===== config.mk =====
export PLATFORM = ihp-sg13g2
export DESIGN_NAME = dm_arbiter
export DESIGN_NICKNAME = d
export VERILOG_FILES = /design/src/rtl/dm_pkg.sv /design/src/rtl/dm_lane_ext.sv /design/src/rtl/dm_arbiter.sv
export SDC_FILE = /design/constraint.sdc
export NUM_CORES = 1
export LEC_CHECK = 0
export ABC_AREA = 1
export BUFFER_PORTS_ARGS = -buffer_cell sg13g2_buf_2
export CAP_MARGIN = 20
export CELL_PAD_IN_SITES_DETAIL_PLACEMENT = 0
export CELL_PAD_IN_SITES_GLOBAL_PLACEMENT = 1
export CORE_ASPECT_RATIO = 1.75
export CORE_UTILIZATION = 23
export CTS_BUF_LIST = sg13g2_buf_4 sg13g2_buf_8 sg13g2_buf_16
export DETAILED_ROUTE_END_ITERATION = 10
export GPL_ROUTABILITY_DRIVEN = 0
export PLACE_DENSITY = 0.86
export SYNTH_ARGS = -nofsm -noshare
export SYNTH_HDL_FRONTEND = slang
export SYNTH_SLANG_ARGS = --single-unit

===== constraint.sdc =====
create_clock -name clk -period 1.3 [get_ports clk]
set_clock_uncertainty 0.15 [all_clocks]
set_input_delay 0.13 -clock clk [delete_from_list [all_inputs] [get_ports clk]]
set_output_delay 0.13 -clock clk [all_outputs]
set_load 0.01 [all_outputs]

===== src/rtl/dm_pkg.sv =====
// Shared encodings and helpers for the data-memory arbiter.
// Access sizes, requester identities and the alignment rule.
package dm_pkg;

    localparam logic [1:0] SZ_B = 2'b00;
    localparam logic [1:0] SZ_H = 2'b01;
    localparam logic [1:0] SZ_W = 2'b10;

    localparam logic OWN_C = 1'b0;
    localparam logic OWN_D = 1'b1;

    // Size 2'b11 falls into the word case on purpose.
    function automatic logic misaligned(input logic [1:0] size, input logic [1:0] off);
        logic result;
        case (size)
            SZ_B:    result = 1'b0;
            SZ_H:    result = off[0];
            default: result = (off != 2'b00);
        endcase
        return result;
    endfunction

endpackage


===== src/rtl/dm_lane_ext.sv =====
// Load extractor: picks the addressed byte or half out of a RAM word.
// It then zero- or sign-extends that value to 32 bits.
module dm_lane_ext
    import dm_pkg::*;
(
    input  logic [31:0] ram_rd,
    input  logic [1:0]  off,
    input  logic [1:0]  size,
    input  logic        sext,
    output logic [31:0] rdata
);

    logic [7:0]  byte_v;
    logic [15:0] half_v;

    always_comb begin
        byte_v = ram_rd[{off, 3'b000} +: 8];
        half_v = off[1] ? ram_rd[31:16] : ram_rd[15:0];
        case (size)
            SZ_B:    rdata = {{24{sext & byte_v[7]}}, byte_v};
            SZ_H:    rdata = {{16{sext & half_v[15]}}, half_v};
            default: rdata = ram_rd;
        endcase
    end

endmodule


===== src/rtl/dm_arbiter.sv =====
// Two-port arbiter in front of the single-port, byte-enabled data BRAM.
// The CPU has priority, bounded by a starvation counter for port d.
module dm_arbiter
    import dm_pkg::*;
#(
    parameter int ADDR_W     = 13,
    parameter int STARVE_MAX = 4
) (
    input  logic              clk,
    input  logic              clr_n,
    input  logic              c_req,
    input  logic              c_we,
    input  logic [1:0]        c_size,
    input  logic              c_sext,
    input  logic [31:0]       c_addr,
    input  logic [31:0]       c_wd,
    output logic              c_gnt,
    output logic              c_aerr,
    output logic              c_rvalid,
    output logic [31:0]       c_rdata,
    input  logic              d_req,
    input  logic              d_we,
    input  logic [1:0]        d_size,
    input  logic              d_sext,
    input  logic [31:0]       d_addr,
    input  logic [31:0]       d_wd,
    output logic              d_gnt,
    output logic              d_aerr,
    output logic              d_rvalid,
    output logic [31:0]       d_rdata,
    output logic              ram_en,
    output logic [3:0]        ram_we,
    output logic [ADDR_W-1:0] ram_addr,
    output logic [31:0]       ram_wd,
    input  logic [31:0]       ram_rd
);

    localparam int SW = $clog2(STARVE_MAX + 1);
    localparam logic [SW-1:0] STARVE_LIM = SW'(STARVE_MAX);

    logic [SW-1:0] starve_q, starve_d;
    logic          rd_v_q, rd_v_d;
    logic          rd_own_q, rd_own_d;
    logic [1:0]    rd_size_q, rd_size_d;
    logic          rd_sext_q, rd_sext_d;
    logic [1:0]    rd_off_q, rd_off_d;

    logic          c_win, d_win, any_win, mis;
    logic          sel_we, sel_sext;
    logic [1:0]    sel_size;
    logic [31:0]   sel_addr, sel_wd;
    logic [3:0]    lane_we;
    logic [31:0]   lane_wd;
    logic [31:0]   ext_data;
    logic          unused_addr_bits;

    // Grants are gated by clr_n so nothing reaches the RAM while reset is held.
    always_comb begin
        c_win    = clr_n & c_req & ~(d_req & (starve_q == STARVE_LIM));
        d_win    = clr_n & d_req & ~c_win;
        any_win  = c_win | d_win;
        sel_we   = d_win ? d_we   : c_we;
        sel_size = d_win ? d_size : c_size;
        sel_sext = d_win ? d_sext : c_sext;
        sel_addr = d_win ? d_addr : c_addr;
        sel_wd   = d_win ? d_wd   : c_wd;
        mis      = misaligned(sel_size, sel_addr[1:0]);
    end

    always_comb begin
        case (sel_size)
            SZ_B: begin
                lane_we = 4'b0001 << sel_addr[1:0];
                lane_wd = {4{sel_wd[7:0]}};
            end
            SZ_H: begin
                lane_we = sel_addr[1] ? 4'b1100 : 4'b0011;
                lane_wd = {2{sel_wd[15:0]}};
            end
            default: begin
                lane_we = 4'b1111;
                lane_wd = sel_wd;
            end
        endcase
    end

    always_comb begin
        c_gnt    = c_win;
        d_gnt    = d_win;
        c_aerr   = c_win & mis;
        d_aerr   = d_win & mis;
        ram_en   = any_win & ~mis;
        ram_we   = (ram_en & sel_we) ? lane_we : 4'b0000;
        ram_addr = any_win ? sel_addr[ADDR_W+1:2] : '0;
        ram_wd   = (any_win & sel_we) ? lane_wd : 32'h0;
    end

    assign unused_addr_bits = ^sel_addr[31:ADDR_W+2];

    // A misaligned grant still counts toward starvation like any other grant.
    always_comb begin
        starve_d = starve_q;
        if (!d_req || d_win) begin
            starve_d = '0;
        end else if (c_win && starve_q != STARVE_LIM) begin
            starve_d = starve_q + 1'b1;
        end
        rd_v_d    = ram_en & ~sel_we;
        rd_own_d  = d_win ? OWN_D : OWN_C;
        rd_size_d = sel_size;
        rd_sext_d = sel_sext;
        rd_off_d  = sel_addr[1:0];
    end

    always_ff @(posedge clk or negedge clr_n) begin
        if (!clr_n) begin
            starve_q  <= '0;
            rd_v_q    <= 1'b0;
            rd_own_q  <= OWN_C;
            rd_size_q <= SZ_B;
            rd_sext_q <= 1'b0;
            rd_off_q  <= 2'b00;
        end else begin
            starve_q  <= starve_d;
            rd_v_q    <= rd_v_d;
            rd_own_q  <= rd_own_d;
            rd_size_q <= rd_size_d;
            rd_sext_q <= rd_sext_d;
            rd_off_q  <= rd_off_d;
        end
    end

    dm_lane_ext u_lane_ext (
        .ram_rd (ram_rd),
        .off    (rd_off_q),
        .size   (rd_size_q),
        .sext   (rd_sext_q),
        .rdata  (ext_data)
    );

    always_comb begin
        c_rvalid = rd_v_q & (rd_own_q == OWN_C);
        d_rvalid = rd_v_q & (rd_own_q == OWN_D);
        c_rdata  = c_rvalid ? ext_data : 32'h0;
        d_rdata  = d_rvalid ? ext_data : 32'h0;
    end

endmodule

==> results of run 1 <==
## worst max-delay path, delay by kind of cell (launching register included)
kind                   cells  cell delay (ns)
buffers and inverters      4             0.43
AND/OR/NAND/NOR            7             0.50
AO/OA/AOI/OAI              1             0.08
flip-flops                 1             0.18
## timing repair
item / CTS / global route
pin swaps: 24 / 20
resized for setup: 109 / 41
setup buffers: 16 / 6
gates cloned: 0 / 0
setup endpoints to repair: 117 / 117
## per-stage QoR
step	total power, mW	util	hold slack [ns]
2_1_floorplan	0.941	-	0.0755
3_3_place_gp	1.40	0.381	0.173
3_5_place_dp	1.40	0.381	0.178
4_1_cts	1.78	0.425	0.0456
5_1_grt	1.97	0.441	0.0412
6_report	1.86	0.441	0.0486
## power breakdown
group / switching (mW) / internal, mW
clock: 0.0743 / 0.170
sequential: 0.0145 / 0.457
combinational: 0.548 / 0.593
total: 0.636 / 1.22
## final cells by class
| cell class | count | area share |
|---|---|---|
| timing repair buffer | 390 | 0.460 |
| multi-input combinational | 420 | 0.438 |
| sequential | 10 | 0.0546 |
| inverter | 63 | 0.0400 |
| clock buffer | 3 | 0.00780 |
## registers in the layout, summed over array words and instances, names as in the netlist
name	count
rd_off_q	2
rd_own_q	1
rd_sext_q	1
rd_size_q	2
rd_v_q	1
starve_q	3
## kinds of logic after synthesis
kind of cell / share of synthesized area
AOI/OAI and AO/OA: 0.130
xor gates and xnor gates: 0.00300
buffers and inverters: 0.150
DFF: 0.101
muxes: 0.0338
and+or+nand+nor: 0.582
## path summary, 6_finish.rpt
check                                   startpoint                       to  slack [ns]  depth (start not counted)
min reg2reg                starve_q[0]$_DFFE_PN0P_  starve_q[0]$_DFFE_PN0P_        0.24                          2
min in group asynchronous                    clr_n  starve_q[0]$_DFFE_PN0P_        0.16                          2
max                        starve_q[1]$_DFFE_PN0P_               ram_wd[30]       -0.28                         12
min                                         d_sext      rd_sext_q$_DFF_PN0_        0.05                          2
max reg2reg                starve_q[1]$_DFFE_PN0P_         rd_v_q$_DFF_PN0_       -0.04                         13
max in group asynchronous                    clr_n   rd_size_q[1]$_DFF_PN0_        0.54                          3
## synth_stat cells
master | number | share of area
nor2b_2 | 2 | 0.0053
nand2b_1 | 5 | 0.0094
xnor2_1 | 1 | 0.0030
buf_4 | 3 | 0.0090
nand3_1 | 40 | 0.075
and2_1 | 16 | 0.030
mux2_1 | 9 | 0.034
buf_2 | 14 | 0.026
nand2_1 | 127 | 0.19
nor3_2 | 1 | 0.0034
nand3b_1 | 1 | 0.0026
nor2_2 | 4 | 0.0090
nor3_1 | 23 | 0.043
a221oi_1 | 7 | 0.021
buf_8 | 5 | 0.024
nand2b_2 | 1 | 0.0030
a22oi_1 | 1 | 0.0022
dfrbpq_1 | 10 | 0.10
nor2_1 | 75 | 0.11
buf_1 | 12 | 0.018
a21oi_1 | 25 | 0.047
nand4_1 | 1 | 0.0023
and3_1 | 1 | 0.0026
inv_1 | 60 | 0.068
inv_2 | 3 | 0.0045
nand2_2 | 6 | 0.014
nor2b_1 | 42 | 0.079
o21ai_1 | 32 | 0.060
## per-layer routing
layer	vias up	GRT usage	wire [µm]
Metal1	2383	-	-
Metal2	2004	0.221	11300
Metal3	123	0.144	10600
Metal4	0	0	997
Metal5	-	0	0
==> reports/metrics.cfg, run 1 <==
[run_status]
status = finished with violations
failed_checks = setup timing

[route]
via_count = 4510
wirelength_mm = 22.8
viasPerCell = 5.09
wire_per_inst_um = 25.8
drtPass1Iterations = 4
drc_errors = 0
drt_iter0_drc = 234
final_antenna_net_count = 0

[synth]
synth_seq_cells = 10
ys_types = 28
avgSynthCellArea_um2 = 9.17
synth.cell_area_um2 = 4830
yosys_warnings = 1
synthCells = 527
ys_seq_area_frac = 0.101
synth_fp_nets = 699

[sta]
fmaxAchievable_mhz = 635
worst_slack_ns = -0.275
hold_viol = 0
tightest_slew_ns = 0.271
drv_slew = 0
slew_headroom = 0.892
rsz0062_at_grt = true
finalSetupTns_ns = -15.58
fin_crit_ns = 1.58
post-route-period-util = 1.21
finalSetupViolCount = 116
drv_fanout = 0

[setup_path]
path_cells = nor2_2 > nand2_2 > nand2_2 > nand2_2 > buf_2 > nand2b_2 > o21ai_1 > nor2b_2 > buf_2 > buf_1 > nor2b_2 > buf_2
critical_path.max_fanout = 4
cp-end-kind = output port
startpoint_type = flip-flop
slowest_stage = dfrbpq_1
worstSetupPathType = flip-flop to output port
critical_path_arrival_ns = 1.30
required_ns = 1.02
cpPeakStageDelay_ns = 0.18

[pwr]
leakage_nw = 781
powerDensity_nw_per_um2 = 205
peakVddDrop_mv = 2.62

[clock_network]
clock-sinks = 10
clk_path_buf_depth = 2
cts_tree = built
ctsRootBufferMaster = buf_8
ctsHtreeMaxLevel = 1
cts_buffers = 3
ctsHoldBuffers = 0
cts.clk_slew.worst_paths_ns = 0.03
clock_latency_ns = 0.12

[floorplan]
fp.dieArea_um2 = 32800
start_util = 0.235
nWellTaps = 0
die_w_um = 145
die_h_um = 227
placeableCoreArea_um2 = 20600
pin_count = 292
row_count = 50

[final_layout]
drive_gt1_frac = 0.479
fillers = 1386
ff_latch_area_um2 = 495
final_common_cell = buf_2
multi_input_area_um2 = 3970
nNetsFinal = 1060
mostFrequentLayoutCells = buf_2 (280), nand2_1 (105), buf_1 (67), nor2_1 (59), inv_1 (56)
area_growth_pct = 87.8
design_area_um2 = 9080
diodes = 0
instances_no_fill = 886

[job]
drv_cap = 0

[grt]
gr-total-overflow = 0
grt_max_degree = 9
grt_pass1_wl_mm = 32.4
antenna_found_initial = 0
grtUsageTotal = 0.0889
grt_pass1_vias = 4472

[placed_design]
dpl_cell_area_um2 = 7850
dpl_worst_slack_ns = -0.192
dp_hpwl_mm = 19.9
numPortBuffers = 257
post-place-cells = 865

[hold_path]
hp-class = input pin to flip-flop

(Power assumes the default switching activity.)
==> run 2, diff against run 1 <==
- REMOVE_ABC_BUFFERS: unset -> 1
==> run 2 against run 1 <==
  * The run still ends with setup timing unresolved
  * Wire length down 3.6%
  * First-iteration DRC count down 26%
  * Global-route usage down 0.27 points
==> reports/metrics.cfg, run 2 (synthesis results as in run 1) <==
[pwr]
peakVddDrop_mv = 2.07  ; -21%
combPwrFrac = 0.616  ; about the same
powerDensity_nw_per_um2 = 201  ; -1.6%
leakage_nw = 769  ; -1.6%
p_seq_frac = 0.254  ; about the same
switchingPower_uw = 626  ; -1.6%
switching_share = 0.338  ; -0.00457
intPower_mw = 1.22  ; +0.43%
power_frac_clock = 0.130  ; -0.002

[run_status]
failed_checks = setup timing
status = finished with violations

[floorplan]
die_h_um = 227  ; unchanged
start_util = 0.235  ; unchanged
nWellTaps = 0  ; unchanged
pin_count = 292  ; unchanged
placeableCoreArea_um2 = 20600  ; unchanged
fp.dieArea_um2 = 32800  ; unchanged
row_count = 50  ; unchanged
die_w_um = 145  ; unchanged

[grt]
grtUsageTotal = 0.0862  ; -0.00273
gr-total-overflow = 0  ; unchanged
grt_max_degree = 9  ; unchanged
antenna_found_initial = 0  ; unchanged
grt_pass1_vias = 4409  ; -1.4%
grt_pass1_wl_mm = 31.8  ; -1.7%

[final_layout]
design_area_um2 = 9200  ; +1.3%
largestRegisters = starve_q: 3 flops, rd_off_q: 2 flops, rd_size_q: 2 flops
mostFrequentLayoutCells = buf_2 (289), nand2_1 (110), buf_1 (79), nor2_1 (63), inv_1 (57)
instances_no_fill = 902  ; +1.8%
fillers = 1406  ; +1.4%
largest_reg_flops = 3  ; unchanged
nNetsFinal = 1076  ; +1.5%
fin_util = 0.447  ; +0.00581
area_growth_pct = 90.3
drive_gt1_frac = 0.468  ; -0.0107
final_common_cell = buf_2
largest-register = starve_q
diodes = 0  ; unchanged

[placed_design]
dp_hpwl_mm = 19.0  ; -4.2%
numPortBuffers = 257  ; unchanged
dpl_cell_area_um2 = 8020  ; +2.1%
post-place-cells = 885  ; +2.3%

[route]
via_count = 4515  ; +0.11%
wire_per_inst_um = 24.4  ; -5.3%
wirelength_mm = 22.0  ; -3.6%
drtPass1Iterations = 4  ; unchanged
drt_iter0_drc = 172  ; -26%
drc_errors = 0  ; unchanged
final_antenna_net_count = 0  ; unchanged
viasPerCell = 5.01  ; -1.7%

[setup_path]
rrSetupSlack_ns = -0.12  ; -0.08 ns
cpPeakStageDelay_ns = 0.18  ; about the same
critical_path_arrival_ns = 1.32  ; +0.02 ns
crit_top_cell = nand2_2
reg2reg_to = rd_v_q$_DFF_PN0_
slowest_stage = dfrbpq_1
critical_path.max_fanout = 4  ; unchanged
r2r_cells = 14  ; +1
worstSetupPathType = flip-flop to output port
startpoint_type = flip-flop
required_ns = 1.02  ; about the same
cp-end-kind = output port
path_cells = nor2_2 > nand2_2 > nand2_2 > nand2_2 > buf_1 > buf_1 > nand2b_1 > nand2_2 > nand2_2 > nand2_2 > nand3_1 > nor2_1 > buf_2
r2r-start = starve_q[1]$_DFFE_PN0P_

[sta]
rsz0062_at_grt = true
hold_viol = 0  ; unchanged
drv_slew = 0  ; unchanged
fin_crit_ns = 1.60  ; +0.0283 ns
post-route-period-util = 1.23  ; +0.0218
worst_slack_ns = -0.303  ; -0.0283 ns
finalSetupViolCount = 111  ; -4.3%
fmaxAchievable_mhz = 624  ; -1.8%
tightest_slew_ns = 0.228  ; -0.0434 ns
hold-worst-slack_ns = 0.0652  ; +0.0167 ns
drv_fanout = 0  ; unchanged
slew_headroom = 0.909  ; +0.0173

[hold_path]
min_to = rd_sext_q$_DFF_PN0_
holdPathStages = 2  ; unchanged
min_from = c_sext
hp-class = input pin to flip-flop

[clock_network]
clock_latency_ns = 0.12  ; about the same
cts_buffers = 3  ; unchanged
ctsHoldBuffers = 0  ; unchanged
cts_tree = built
ctsRootBufferMaster = buf_8
clock-sinks = 10  ; unchanged
clk_path_buf_depth = 2  ; unchanged
cts.clk_slew.worst_paths_ns = 0.02  ; about the same
ctsHtreeMaxLevel = 1  ; unchanged

[job]
drv_cap = 0  ; unchanged

## run 2: cell types whose count changed in the layout (fill, tap and decap cells not counted), sizes merged
cell and change:
buf +16
## run 2: power groups by stage
| stage | logic [mW] | clock network (mW) | registers [mW] |
|---|---|---|---|
| finish | 1.14 | 0.240 | 0.471 |
| global route | 1.23 | 0.251 | 0.473 |
| CTS | 1.07 | 0.242 | 0.468 |
| detailed placement | 0.945 | 0 | 0.468 |
| global placement | 0.940 | 0 | 0.467 |
| floorplan | 0.418 | 0 | 0.479 |
## run 2: timing repair
action | in CTS | in global routing
setup buffers | 10 | 5
resized for setup | 101 | 47
pin swaps | 19 | 23
hold endpoints to repair | 0 | 0
setup endpoints to repair | 118 | 120
## run 2: cell type report
| type | count | area, µm² | share of cell area |
|---|---|---|---|
| Timing Repair Buffer | 406 | 4290 | 0.467 |
| Multi-Input combinational cell | 420 | 3960 | 0.431 |
| Sequential cell | 10 | 497 | 0.0541 |
| Inverter | 63 | 368 | 0.0401 |
| Clock buffer | 3 | 70.8 | 0.00770 |
## run 2: stage by stage
stage                     power, mW  setup TNS (ns)  worst slack (ns)
after floorplan               0.897          -42.45             -1.05
after global placement         1.41           -7.12            -0.148
after detailed placement       1.41           -7.87            -0.176
after CTS                      1.78          -13.96            -0.291
after global routing           1.96          -23.23            -0.401
final                          1.85          -14.39            -0.303
## run 2: metal layers
| metal | track usage | part of all wire | up-vias | wire length, µm |
|---|---|---|---|---|
| Metal5 | 0 | 0 | - | 0 |
| Metal1 | - | - | 2417 | - |
| Metal3 | 0.141 | 0.47 | 87 | 10300 |
| Metal2 | 0.210 | 0.51 | 2011 | 11200 |
| Metal4 | 0.00198 | 0.023 | 0 | 504 |
## run 2: critical path: cells and delay by family, from the launching register on
| family | cells | cell delay, ns |
|---|---|---|
| buffers and inverters | 3 | 0.25 |
| DFF | 1 | 0.18 |
| and+or+nand+nor | 10 | 0.77 |
## run 2: worst max-delay path by stage
stage | slack, ns | start | cells after the start | to
5_1_grt | -0.40 | starve_q[1]$_DFFE_PN0P_ | 12 | ram_we[2]
2_1_floorplan | -1.05 | starve_q[0]$_DFFE_PN0P_ | 10 | c_aerr
6_report | -0.30 | starve_q[1]$_DFFE_PN0P_ | 13 | ram_we[2]
3_3_place_gp | -0.15 | starve_q[1]$_DFFE_PN0P_ | 12 | ram_wd[31]
3_5_place_dp | -0.18 | starve_q[1]$_DFFE_PN0P_ | 12 | ram_wd[31]
4_1_cts | -0.29 | starve_q[1]$_DFFE_PN0P_ | 11 | ram_we[2]
